`src/rtl/arashi_mem_pkg.sv`:
```
// Shared definitions for the thread<->cache buffers (read buffer and write-back path).
// Holds default sizes, thread/FIFO derivation helpers and the thread id type.
package arashi_mem_pkg;

   localparam int DEF_DATA_WIDTH       = 32;
   localparam int DEF_THREAD_NUM_WIDTH = 2;
   localparam int DEF_MEM_WIDTH        = 4;

   typedef logic [DEF_THREAD_NUM_WIDTH-1:0] thread_id_t;

   function automatic int thread_num(input int thread_num_width);
      return 1 << thread_num_width;
   endfunction

   // One slot stays unused so that wptr == rptr always means empty.
   function automatic int no_more(input int mem_width);
      return (1 << mem_width) - 1;
   endfunction

endpackage

```
`src/rtl/arashi_mem_wr_if.sv`:
```
// Bundle between the thread array / cache and the write-back buffer.
// slave is the buffer side; master is the thread array plus cache side.
interface arashi_mem_wr_if
   import arashi_mem_pkg::*;
#(
   parameter int DATA_WIDTH = DEF_DATA_WIDTH,
   parameter int THREAD_NUM = thread_num(DEF_THREAD_NUM_WIDTH)
);

   logic [THREAD_NUM-1:0]            w_ena;
   logic [DATA_WIDTH*THREAD_NUM-1:0] data_in;
   logic [THREAD_NUM-1:0]            w_ready;
   logic [DATA_WIDTH-1:0]            mem2cache;
   logic                             mem_valid;
   logic                             cache_ack;

   modport master (
      output w_ena, data_in, cache_ack,
      input  w_ready, mem2cache, mem_valid
   );

   modport slave (
      input  w_ena, data_in, cache_ack,
      output w_ready, mem2cache, mem_valid
   );

endinterface

```
`src/rtl/arashi_wr_arb.sv`:
```
// Round-robin arbiter for write requests: picks the first eligible thread after
// the last granted one, at most one grant per cycle.
module arashi_wr_arb
   import arashi_mem_pkg::*;
#(
   parameter  int THREAD_NUM_WIDTH = DEF_THREAD_NUM_WIDTH,
   localparam int THREAD_NUM       = thread_num(THREAD_NUM_WIDTH)
) (
   input  logic                        clk,
   input  logic                        rst,
   input  logic [THREAD_NUM-1:0]       i_eligible,
   input  logic                        i_enable,
   output logic                        o_grant_valid,
   output logic [THREAD_NUM_WIDTH-1:0] o_grant_id
);

   logic [THREAD_NUM_WIDTH-1:0] r_last;
   logic [THREAD_NUM_WIDTH-1:0] w_idx;
   logic [THREAD_NUM_WIDTH-1:0] w_pick;
   logic                        w_found;

   // NOTE: every signal written here gets a default first, so no path leaves it unassigned (no latch).
   always_comb begin
      w_found = 1'b0;
      w_pick  = r_last;
      w_idx   = r_last;
      for (int i = 1; i <= THREAD_NUM; i++) begin
         w_idx = THREAD_NUM_WIDTH'(int'(r_last) + i);
         if (!w_found && i_eligible[w_idx]) begin
            w_found = 1'b1;
            w_pick  = w_idx;
         end
      end
   end

   assign o_grant_valid = i_enable && w_found;
   assign o_grant_id    = w_pick;

   // Reset to the highest id so thread 0 wins the first contest.
   // NOTE: state registers use non-blocking assignments so all flops update together at the edge.
   always_ff @(posedge clk) begin
      if (rst) begin
         r_last <= '1;
      end else if (o_grant_valid) begin
         r_last <= w_pick;
      end
   end

endmodule

```
`src/rtl/arashi_mem_wr.sv`:
```
// Write-back buffer: per-thread requests are arbitrated into a circular FIFO
// which drains to the cache through a registered valid/ack stage.
module arashi_mem_wr
   import arashi_mem_pkg::*;
#(
   parameter int DATA_WIDTH       = DEF_DATA_WIDTH,
   parameter int THREAD_NUM_WIDTH = DEF_THREAD_NUM_WIDTH,
   parameter int MEM_WIDTH        = DEF_MEM_WIDTH
) (
   input logic            clk,
   input logic            rst,
   arashi_mem_wr_if.slave bus
);

   localparam int                   THREAD_NUM = thread_num(THREAD_NUM_WIDTH);
   localparam int                   DEPTH      = 1 << MEM_WIDTH;
   localparam logic [MEM_WIDTH-1:0] NO_MORE    = MEM_WIDTH'(no_more(MEM_WIDTH));

   logic [DATA_WIDTH-1:0]       r_mem [DEPTH];
   logic [MEM_WIDTH-1:0]        r_wptr;
   logic [MEM_WIDTH-1:0]        r_rptr;
   logic [MEM_WIDTH-1:0]        w_backlog;
   logic                        w_full;
   logic                        w_empty;
   logic                        w_load;

   logic [THREAD_NUM-1:0]       w_eligible;
   logic                        w_grant_valid;
   logic [THREAD_NUM_WIDTH-1:0] w_grant_id;
   logic [DATA_WIDTH-1:0]       w_grant_data;

   logic [THREAD_NUM-1:0]       r_w_ready;
   logic [DATA_WIDTH-1:0]       r_mem2cache;
   logic                        r_mem_valid;

   // Pointers wrap at 1 << MEM_WIDTH, so modulo subtraction is the fill level.
   assign w_backlog = r_wptr - r_rptr;
   assign w_full    = (w_backlog == NO_MORE);
   assign w_empty   = (w_backlog == '0);

   // A thread whose accept pulse is showing has already been served this round.
   assign w_eligible   = bus.w_ena & ~r_w_ready;
   assign w_grant_data = bus.data_in[int'(w_grant_id) * DATA_WIDTH +: DATA_WIDTH];

   arashi_wr_arb #(
      .THREAD_NUM_WIDTH(THREAD_NUM_WIDTH)
   ) u_arb (
      .clk          (clk),
      .rst          (rst),
      .i_eligible   (w_eligible),
      .i_enable     (!w_full),
      .o_grant_valid(w_grant_valid),
      .o_grant_id   (w_grant_id)
   );

   always_ff @(posedge clk) begin
      if (rst) begin
         r_wptr    <= '0;
         r_w_ready <= '0;
      end else begin
         r_w_ready <= w_grant_valid ? (THREAD_NUM'(1) << w_grant_id) : '0;
         if (w_grant_valid) begin
            r_wptr <= r_wptr + MEM_WIDTH'(1);
         end
      end
   end

   // NOTE: storage has no reset; the pointers alone define which entries are live.
   always_ff @(posedge clk) begin
      if (w_grant_valid) begin
         r_mem[r_wptr] <= w_grant_data;
      end
   end

   // The output register refills whenever it is free or being consumed this cycle.
   assign w_load = (!r_mem_valid || bus.cache_ack) && !w_empty;

   always_ff @(posedge clk) begin
      if (rst) begin
         r_rptr      <= '0;
         r_mem_valid <= 1'b0;
         r_mem2cache <= '0;
      end else if (w_load) begin
         r_mem2cache <= r_mem[r_rptr];
         r_rptr      <= r_rptr + MEM_WIDTH'(1);
         r_mem_valid <= 1'b1;
      end else if (r_mem_valid && bus.cache_ack) begin
         r_mem_valid <= 1'b0;
      end
   end

   assign bus.w_ready   = r_w_ready;
   assign bus.mem2cache = r_mem2cache;
   assign bus.mem_valid = r_mem_valid;

endmodule
```
`src/flat_wrapper.sv`:
```
// flat-port wrapper written by rule: the top's interface ports become plain ports
module arashi_mem_wr_flat import arashi_mem_pkg::*;
#(
   parameter int DATA_WIDTH       = DEF_DATA_WIDTH,
   parameter int THREAD_NUM_WIDTH = DEF_THREAD_NUM_WIDTH,
   parameter int MEM_WIDTH        = DEF_MEM_WIDTH
)
  (clk, rst, bus_w_ena, bus_data_in, bus_cache_ack, bus_w_ready, bus_mem2cache, bus_mem_valid);
  arashi_mem_wr_if #(.DATA_WIDTH(DATA_WIDTH)) bus_i ();
  input logic clk;
  input logic rst;
  input wire logic [$bits(bus_i.w_ena)-1:0] bus_w_ena;
  input wire logic [$bits(bus_i.data_in)-1:0] bus_data_in;
  input wire logic [$bits(bus_i.cache_ack)-1:0] bus_cache_ack;
  output wire logic [$bits(bus_i.w_ready)-1:0] bus_w_ready;
  output wire logic [$bits(bus_i.mem2cache)-1:0] bus_mem2cache;
  output wire logic [$bits(bus_i.mem_valid)-1:0] bus_mem_valid;
  assign bus_i.w_ena = bus_w_ena;
  assign bus_i.data_in = bus_data_in;
  assign bus_i.cache_ack = bus_cache_ack;
  assign bus_w_ready = bus_i.w_ready;
  assign bus_mem2cache = bus_i.mem2cache;
  assign bus_mem_valid = bus_i.mem_valid;
  arashi_mem_wr #(.DATA_WIDTH(DATA_WIDTH), .THREAD_NUM_WIDTH(THREAD_NUM_WIDTH), .MEM_WIDTH(MEM_WIDTH)) u_core (.clk(clk), .rst(rst), .bus(bus_i));
endmodule
```
`config.mk`:
```
export PLATFORM = asap7
export DESIGN_NAME = arashi_mem_wr_flat
export DESIGN_NICKNAME = d
export VERILOG_FILES = /design/src/rtl/arashi_mem_pkg.sv /design/src/rtl/arashi_mem_wr_if.sv /design/src/rtl/arashi_wr_arb.sv /design/src/rtl/arashi_mem_wr.sv /design/src/flat_wrapper.sv
export SDC_FILE = /design/constraint.sdc
export NUM_CORES = 1
export LEC_CHECK = 0
export BUFFER_PORTS_ARGS = -buffer_cell BUFx2_ASAP7_75t_R
export CORE_ASPECT_RATIO = 1.75
export CORE_MARGIN = 1.5
export CORE_UTILIZATION = 55
export CORNER = BC
export CTS_CLUSTER_DIAMETER = 5
export DETAILED_ROUTE_END_ITERATION = 12
export GPL_TIMING_DRIVEN = 1
export PLACE_DENSITY_LB_ADDON = 0.08
export SLEW_MARGIN = 5
export SYNTH_ARGS = -nofsm -noshare
export SYNTH_HDL_FRONTEND = slang
export SYNTH_HIERARCHICAL = 1
export SYNTH_MINIMUM_KEEP_SIZE = 0
export SYNTH_SLANG_ARGS = --single-unit
```
`constraint.sdc`:
```
# times in ps, capacitances in fF
create_clock -name clk -period 310 [get_ports clk]
set_clock_uncertainty 15 [all_clocks]
set_input_delay 15.5 -clock clk [delete_from_list [all_inputs] [get_ports clk]]
set_output_delay 15.5 -clock clk [all_outputs]
set_load 3 [all_outputs]
```
# After elaboration in Yosys (flattened, before gate mapping)
# Memories as Yosys holds them, arrays and structs flattened. A register that Yosys moved wholly into a read port is not among the register bits.
# Index checks and enable logic that the tools add are counted.
dict set report word_totals {
  reg_bits 15
  ramBits 512
  input_bits 135
  output_inout_bits 37
  elab_cells 59
  n_memories 1
}
dict set report classes {
  addsub 7
  order_cmp 4
  eq_ne 1
  n_shift 2
  n_mux 20
  bitwise_logic 3
  reduce_logical 16
}
# memory words word_bits rd rd_ports_with_merged_regs write_ports line
set mem_list {}
lappend mem_list {u_core.r_mem 16 32 1 1 1 arashi_mem_wr.sv:19} ;# logic [DATA_WIDTH-1:0] r_mem [DEPTH];
# cell count
set ops {}
lappend ops {{indexed part select 128 x 8 -> 32 bit} 1}
lappend ops {{less-than comparator 2 x 3 -> 1 bit (second input constant)} 4}
lappend ops {{two-way mux 1 bit} 12}
lappend ops {{adder 4 x 1 -> 4 bit (second input constant)} 2}
lappend ops {{binary-select mux 1 bit (select 2 bit)} 4}
lappend ops {{two-way mux 2 bit} 4}
lappend ops {{logical AND 1 bit} 6}
lappend ops {{logical NOT 1 bit} 6}
lappend ops {{adder 2 x 1 -> 2 bit (second input constant)} 2}
lappend ops {{adder 2 bit (second input constant)} 2}
lappend ops {{bitwise AND 4 bit} 1}
lappend ops {{equality test 4 bit (second input constant)} 1}
lappend ops {{logical NOT 4 bit} 1}
lappend ops {{inverter 4 bit} 1}
lappend ops {{left shift 1 x 2 -> 4 bit (first input constant)} 1}
lappend ops {{subtractor 4 bit} 1}
lappend ops {{nonzero test 2 bit} 1}
lappend ops {{OR reduction 2 bit} 1}
lappend ops {{logical OR 1 bit} 1}
lappend ops {{inverter 1 bit} 1}

# Logic depth before layout (Yosys ltp)
# Gate-level depths: netlist of run 1.
dict set report logic_depth {
  ltp_word 17
  depth_mapped 15
  ltp_nobuf 11
}

# Modules after synthesis
# The synthesis of run 1 kept the hierarchy.
# module n_inst cells_per_inst area_per_inst_um2 seq_area_each_um2
set modules_own_cells {}
lappend modules_own_cells {arashi_mem_wr 1 3010 384.679 162.421}
lappend modules_own_cells {arashi_wr_arb 1 23 2.537 0.583}

# Worst setup path before layout of run 1
# Ideal clock, no wire load.
dict set report synth_path {
  path_type {flip-flop to flip-flop}
  start {register u_core.r_wptr[2]}
  end {memory u_core/r_mem[8][10] in the netlist's numbering}
  setup_time_ps 15.1
  arrival_ps 312.8
  required_ps 279.9
  slack_ps -32.8
  path_stages_with_launch 14
  n_path_buf 3
  period_less_slack_ps 342.8
  path_cell_list {DFFHQNx1 -> XNOR2x1 -> OA211x2 -> AO21x1 -> XNOR2x2 -> OR3x1 -> AND2x4 -> BUFx3 -> INVx1 -> OR5x1 -> BUFx2 -> BUFx2 -> NAND2x1 -> OA21x2}
}
dict set report synth_between {
  elab_chain_cells 6
}
# item line
set synth_lines {}
lappend synth_lines {{start: declaration} arashi_mem_wr.sv:20} ;# logic [MEM_WIDTH-1:0] r_wptr;
lappend synth_lines {{start signal: assignment} arashi_mem_wr.sv:63} ;# r_wptr <= r_wptr + MEM_WIDTH'(1);
lappend synth_lines {{subtractor 4 bit} arashi_mem_wr.sv:37} ;# assign w_backlog = r_wptr - r_rptr;
lappend synth_lines {{equality test 4 bit} arashi_mem_wr.sv:38} ;# assign w_full = (w_backlog == NO_MORE);
lappend synth_lines {{logical NOT 1 bit} arashi_mem_wr.sv:51} ;# .i_enable (!w_full),
lappend synth_lines {{logical AND 1 bit} arashi_wr_arb.sv:36} ;# assign o_grant_valid = i_enable && w_found;
lappend synth_lines {{net u_core.w_grant_valid} arashi_mem_wr.sv:28} ;# logic w_grant_valid;
lappend synth_lines {{two-way mux 1 bit} arashi_mem_wr.sv:70} ;# if (w_grant_valid) begin
lappend synth_lines {{two-way mux 1 bit (implied by the code)} arashi_mem_wr.sv:71} ;# r_mem[r_wptr] <= w_grant_data;
lappend synth_lines {{end: declaration} arashi_mem_wr.sv:19}
# The timed path passes the listed nets, and every way through them passes these cells.

# Worst setup path in the final report of run 1
dict set report layout_path {
  start {register u_core.r_rptr[1]}
  end {memory u_core/r_mem[4][9] in the netlist's numbering}
}
dict set report layout_between {
  elab_chain_cells 6
}
# item line
set layout_lines {}
lappend layout_lines {{start: declaration} arashi_mem_wr.sv:21} ;# logic [MEM_WIDTH-1:0] r_rptr;
lappend layout_lines {{start signal: assignment} arashi_mem_wr.sv:85} ;# r_rptr <= r_rptr + MEM_WIDTH'(1);
lappend layout_lines {{subtractor 4 bit} arashi_mem_wr.sv:37}
lappend layout_lines {{equality test 4 bit} arashi_mem_wr.sv:38}
lappend layout_lines {{logical NOT 1 bit} arashi_mem_wr.sv:51}
lappend layout_lines {{logical AND 1 bit} arashi_wr_arb.sv:36}
lappend layout_lines {{net u_core.w_grant_valid} arashi_mem_wr.sv:28}
lappend layout_lines {{two-way mux 1 bit} arashi_mem_wr.sv:70}
lappend layout_lines {{two-way mux 1 bit (implied by the code)} arashi_mem_wr.sv:71}
# The timed path passes the listed nets, and every way through them passes these cells.

==> flow_summary.ini, run 1 <==
[status]
status = finished, violations left
violations = setup timing

[yosys]
synth_area_um2 = 387
synthAdderAreaFrac_pct = 0
synthArstFlopShare_pct = 0
synth_comb_area_leader = compound AO/OA/AOI/OAI gates
synth-seq-cells = 559
seq_area_frac_synth_pct = 42.1
synth.avg_cell_area_um2 = 0.128
synth_xor_area_share_pct = 0.339
synthFlopType = DFFHQNx1
synth.distinct_cells = 29
syn_nets = 3168
synth-compound-area-share_pct = 28.7
synthCells = 3033
yosys.area_share.simple_pct = 22.0
yosysWarnings = 34

[sta]
worst_pin_slew_ps = 190
finalSetupViolCount = 136
rsz0062_at_grt = true
hold_viol = 0
finalCritPeriodShare_pct = 104
finalCriticalPeriod_ps = 322
slew_viol_final = 0
setup_ws_ps = -11.6
slew_headroom_pct = 40.8
holdWs_ps = 4.75
fmax_mhz = 3110

[power]
p_int_mw = 9.55
switching_share_pct = 37.3
clkPwrFrac_pct = 19.1
power_density_mw_per_mm2 = 33400
p_leak_nw = 330
vdd_drop_max_mv = 15.0
switchingPower_mw = 5.69
seq_power_share_pct = 32.2
finalPower_mw = 15.2
p_comb_share_pct = 48.7

[drt]
top_layer_used = M5
drtIter0Drc = 485
num_vias = 28368
wl_m2_um = 3330
wl_um = 10200
drtPass1Iterations = 4
dr_wl_m3_um = 5570
ant_nets = 0
drt-wirelength-per-cell_um = 2.81
dr_wl_m4_um = 770
vias_per_cell = 7.85
drc = 0

[worst_setup_path]
critPathMaxFanout = 9
worstSetupPathType = reg2reg
arrival_ps = 368
endpoint_kind = register
crit_required_ps = 357
reg2reg_depth = 13
start_kind = register

[clocking]
cts_buffers = 46
cts_buffer_depth = 3
clk_latency_ps = 76
cts_root_buf = BUFx8
cts.sinks = 559
clkTransAtPathRegs_ps = 15
cts_tree = built
htreeDepth = 2

[final_layout]
fillers = 3605
final_layout_size_suffix_gt1_share_pct = 44.4
regArea_um2 = 163
area_growth_pct = 17.7
fin_area_um2 = 456
multi_input_area_um2 = 207
final_util_pct = 65.3
fin_nets = 3455
num_antenna_cells = 0

[grt]
grt_max_degree = 130
first_global_vias = 25950
grtUsageTotal_pct = 13.3
grt_pass1_wl_um = 14600
gr-total-overflow = 0

[die]
core_um2 = 698
die_y_um = 38.1
rows = 129
pin_count = 172
chipWidth_um = 23.1
start_util_pct = 55.5
die-area_um2 = 878

[min_path]
hold_class = in2reg
hold_depth = 5

[placed_design]
place_area_um2 = 415
dp_hpwl_um = 6450
globalplace.congestion = 0.574
io_buffers = 171

[flow_run]
maxCapViolCount = 0
## path summary, 6_finish.rpt
path,slack [ps],to,from
setup / recovery,-12,u_core/r_mem[4][9],u_core/r_rptr[1]
setup reg to reg,-12,u_core/r_mem[4][9],u_core/r_rptr[1]
hold / removal,5,u_core/r_mem[11][16],bus_data_in[112]
hold reg to reg,29,u_core/r_mem[2][30],u_core/r_mem[2][30]
## registers in the layout (all words and copies together), names as in the netlist
register,cells
u_core/bus.mem2cache,32
u_core/bus.mem_valid,1
u_core/bus.w_ready,4
u_core/r_mem,512
u_core/r_rptr,4
u_core/r_wptr,4
u_core/u_arb/r_last,2
## power groups by stage
stage	clock network [mW]	registers, mW	logic [mW]
2_1_floorplan	0	4.90	6.02
3_3_place_gp	0	4.97	6.78
3_5_place_dp	0	4.98	6.82
4_1_cts	2.92	4.89	7.25
5_1_grt	3.00	4.94	7.66
6_report	2.91	4.90	7.42
## critical path: stages, from the launching register on
cell and delay [ps]:
DFFHQNx3 50, XNOR2x1 17, OA211x2 29, AO21x1 17
XNOR2x2 20, OR3x1 12, AND2x4 20, AND3x4 23
BUFx3 16, NAND2x2 8, BUFx6f 16, BUFx12f 23
NAND2x1 8, OA21x2 16
## final cells by class
type                       count  area share, %
inverter                     122           1.20
sequential                   559           35.8
clock inverter                28           1.58
clock buffer                  57           3.63
multi-input combinational   2080           45.3
timing repair buffer         511           10.8
tap                          258           1.65
## Yosys cell counts, types with 6 or more instances
| cell | n | share of area (%) |
|---|---|---|
| BUFx2 | 238 | 4.5 |
| OA21x2 | 323 | 8.5 |
| OR3x1 | 40 | 0.90 |
| AND3x1 | 14 | 0.32 |
| OA211x2 | 98 | 3.0 |
| OR2x2 | 36 | 0.81 |
| XNOR2x2 | 6 | 0.25 |
| INVx1 | 121 | 1.4 |
| DFFHQNx1 | 559 | 42 |
| NOR2x1 | 262 | 5.9 |
| OAI22x1 | 64 | 2.4 |
| BUFx6f | 6 | 0.23 |
| AO21x1 | 572 | 13 |
| NAND2x1 | 338 | 7.6 |
| AND2x2 | 271 | 6.1 |
| AOI221x1 | 32 | 1.7 |
| BUFx3 | 30 | 0.68 |
## cells in the final DEF, fill, tap and decap left out, types with 3 or more instances in the layout
cell | synthesis | layout
CKINVDCx9p33 | 0 | 3
AOI221x1 | 32 | 32
NAND2x1 | 338 | 264
CKINVDCx10 | 0 | 4
BUFx12f | 0 | 17
AND3x4 | 0 | 3
OAI22x1 | 64 | 64
BUFx4 | 0 | 4
INVx1 | 121 | 118
INVx8 | 0 | 7
OR3x1 | 40 | 38
BUFx8 | 0 | 5
OR4x1 | 3 | 3
CKINVDCx5p33 | 0 | 4
OR2x2 | 36 | 36
BUFx6f | 6 | 89
BUFx3 | 30 | 75
AND3x2 | 1 | 3
OR5x2 | 0 | 3
BUFx16f | 0 | 42
DFFHQNx1 | 559 | 556
BUFx10 | 0 | 4
NOR2x2 | 0 | 63
OAI21x1 | 3 | 3
OA21x2 | 323 | 323
OA211x2 | 98 | 98
BUFx2 | 238 | 316
BUFx4f | 0 | 11
AO21x1 | 572 | 572
XNOR2x2 | 6 | 6
NOR2x1 | 262 | 199
OR3x2 | 0 | 4
NAND2x2 | 0 | 74
AND2x2 | 271 | 271
BUFx24 | 0 | 4
INVx3 | 0 | 3
AND3x1 | 14 | 9
AND4x1 | 4 | 3
CKINVDCx6p67 | 0 | 4
## stage by stage
step / instances / setup TNS [ps] / setup WS (ps)
after floorplan: 3033 / -1221 / -7.43
after global placement: 3367 / -200 / -6.40
after detailed placement: 3367 / -213 / -5.81
after CTS: 3600 / -48.9 / -2.63
after global routing: 3615 / -1233 / -13.7
final: 3615 / -596 / -11.6
## per-layer routing
layer	vias up	track usage, %
M7	-	0
M6	0	0
M5	0	3.71
M4	294	1.93
M3	1592	31.6
M2	15762	26.4
M1	10720	-
## what timing repair did
item | CTS | global route
gates resized for setup | 21 | 67
hold buffers | 134 | 0
endpoints found under the hold margin | 529 | 0
setup buffers | 3 | 6
setup endpoints to repair | 146 | 242
pin swaps | 5 | 7
cloned | 11 | 10
## cell families after synthesis
| logic type | after synthesis |
|---|---|
| flops | 559 |
| xor+xnor | 8 |
| simple gates | 973 |
| compound gates | 1097 |
| buf+inv | 396 |
Note: power is estimated with default switching activity, not from simulation.
==> run 2: changes to the inputs <==
--- a/config.mk
+++ b/config.mk
@@ -7,4 +7,5 @@
 export LEC_CHECK = 0
 export BUFFER_PORTS_ARGS = -buffer_cell BUFx2_ASAP7_75t_R
+export CAP_MARGIN = 5
 export CORE_ASPECT_RATIO = 1.75
 export CORE_MARGIN = 1.5
==> constraint.sdc (replaced) <==
# times in ps, capacitances in fF
create_clock -name clk -period 310 [get_ports clk]
set_clock_uncertainty 15 [all_clocks]
set_input_delay 46.5 -clock clk [delete_from_list [all_inputs] [get_ports clk]]
set_output_delay 46.5 -clock clk [all_outputs]
set_load 3 [all_outputs]
==> run 2 against run 1 <==
The run ends with slew limit, setup timing unresolved. Die area stayed put. Register-to-register slack got worse by 74 ps. Sequential cell count is the same. Clock power decreased by 2%. Non-clock buffer count is 121 lower. Critical path depth fell by 6. Total power is 2.0% lower. Global-route usage down 0.56 points. Utilization is 1.8 points lower. Sequential share of layout area up 1.0 points. Highest routed layer unchanged.
==> flow_summary.ini, run 2 (synthesized netlist as in run 1, its figures left out) <==
[drt]
vias_per_cell = 7.85
drtIter0Drc = 502
drt-wirelength-per-cell_um = 2.82
num_vias = 27451
ant_nets = 0
drtPass1Iterations = 4
drc = 0
wl_um = 9860

[die]
start_util_pct = 55.5
die-area_um2 = 878
chipWidth_um = 23.1
die_y_um = 38.1
rows = 129
pin_count = 172
core_um2 = 698

[worst_setup_path]
critPathMaxFanout = 120
arrival_ps = 453
start_kind = register
worstSetupPathType = reg2reg
endpoint_kind = register
crit_required_ps = 367

[final_layout]
largest-register = u_core/r_mem
fin_area_um2 = 443
fillers = 3627
num_antenna_cells = 0
area_growth_pct = 14.5
largest_reg_flops = 512
layout_common_cells = 572 x AO21x1, 556 x DFFHQNx1, 323 x OA21x2
fin_nets = 3336
layout_commonest_cell = AO21x1
final_layout_size_suffix_gt1_share_pct = 42.3

[sta]
worst_pin_slew_ps = 372
slew_headroom_pct = -16.3
slew_viol_final = 46
finalCriticalPeriod_ps = 396
rsz0062_at_grt = true
finalSetupViolCount = 162
fmax_mhz = 2530
finalCritPeriodShare_pct = 128
hold_viol = 0
holdWs_ps = 7.99
setup_ws_ps = -86.0

[clocking]
cts_tree = built
clkTransAtPathRegs_ps = 12
cts.sinks = 559
clk_latency_ps = 75
cts_root_buf = BUFx8
cts_buffer_depth = 3
cts_buffers = 47
htreeDepth = 2

[power]
finalPower_mw = 14.9
p_comb_share_pct = 48.0
p_leak_nw = 323
switchingPower_mw = 5.52
seq_power_share_pct = 32.9
clkPwrFrac_pct = 19.1
power_density_mw_per_mm2 = 33700
p_int_mw = 9.41
vdd_drop_max_mv = 13.1
switching_share_pct = 37.0

[flow_run]
maxCapViolCount = 0

[grt]
grt_use_m3_pct = 30.0
top_usage_layer = M3
grtUsageTotal_pct = 12.7
grt_use_m2_pct = 25.6
first_global_vias = 25425
grt_pass1_wl_um = 14100
m4_usage_pct = 2.00
gr-total-overflow = 0
grt_max_degree = 130

[min_path]
hold_class = in2reg

[status]
status = finished, violations left
violations = slew limit, setup timing

[placed_design]
io_buffers = 171
globalplace.congestion = 0.575
dp_hpwl_um = 6560
place_area_um2 = 414
-- run 2: power by group through the flow --
stage	Clock (mW)	Sequential, mW	Combinational, mW
after floorplan	0	4.90	6.02
after global placement	0	4.98	6.85
after detailed placement	0	4.98	6.90
after CTS	2.85	4.89	6.96
after global routing	2.94	4.94	7.41
final	2.85	4.91	7.17
-- run 2: critical path, cell delays in order, from the launching register on --
cell      delay, ps
DFFHQNx3         49
BUFx3            21
INVx3             7
BUFx6f           24
OA211x2          98
OR3x1            22
AO21x1           21
OA211x2          24
-- run 2: worst paths after layout --
path | from | endpoint | slack (ps) | depth (start not counted)
setup / recovery | u_core/r_rptr[1] | u_core/bus.mem2cache[16] | -86 | 7
hold / removal | bus_cache_ack | u_core/bus.mem_valid | 8 | 5
setup reg to reg | u_core/r_rptr[1] | u_core/bus.mem2cache[16] | -86 | 7
hold reg to reg | u_core/r_mem[4][22] | u_core/r_mem[4][22] | 29 | 2
-- run 2: layout make-up --
| cell class | count | area [um^2] | share of cell area, % |
|---|---|---|---|
| inverter | 122 | 5.45 | 1.23 |
| multi-input combinational | 2081 | 207 | 46.6 |
| clock buffer | 56 | 16.4 | 3.69 |
| tap | 258 | 7.52 | 1.70 |
| timing repair buffer | 390 | 39.8 | 8.97 |
| sequential | 559 | 163 | 36.8 |
| clock inverter | 29 | 4.43 | 1.00 |
-- run 2: stage by stage --
step                      cells  setup slack, ps  TNS [ps]  util (%)
after global routing       3495            -82.2     -2842      63.5
final                      3495            -86.0     -2230      63.5
after CTS                  3467            -5.95      -201      62.6
after global placement     3370            -5.85      -200      59.4
after detailed placement   3370            -7.05      -293      59.4
after floorplan            3033            -7.43     -1221         -
-- run 2: repair_timing --
item	CTS	global route
gates cloned	1	20
pin swaps	5	6
setup buffers	5	8
hold buffers	6	0
hold endpoints to repair	5	0
setup endpoints to repair	87	321
gates resized for setup	7	78
-- run 2: per-layer routing --
metal	part of all wire, %	wire, um	up-vias
M1	-	-	10483
M2	33	3260	15242
M3	55	5400	1455
M4	8.0	786	271
M5	4.2	411	0
M6	0	0	0
M7	0	0	-
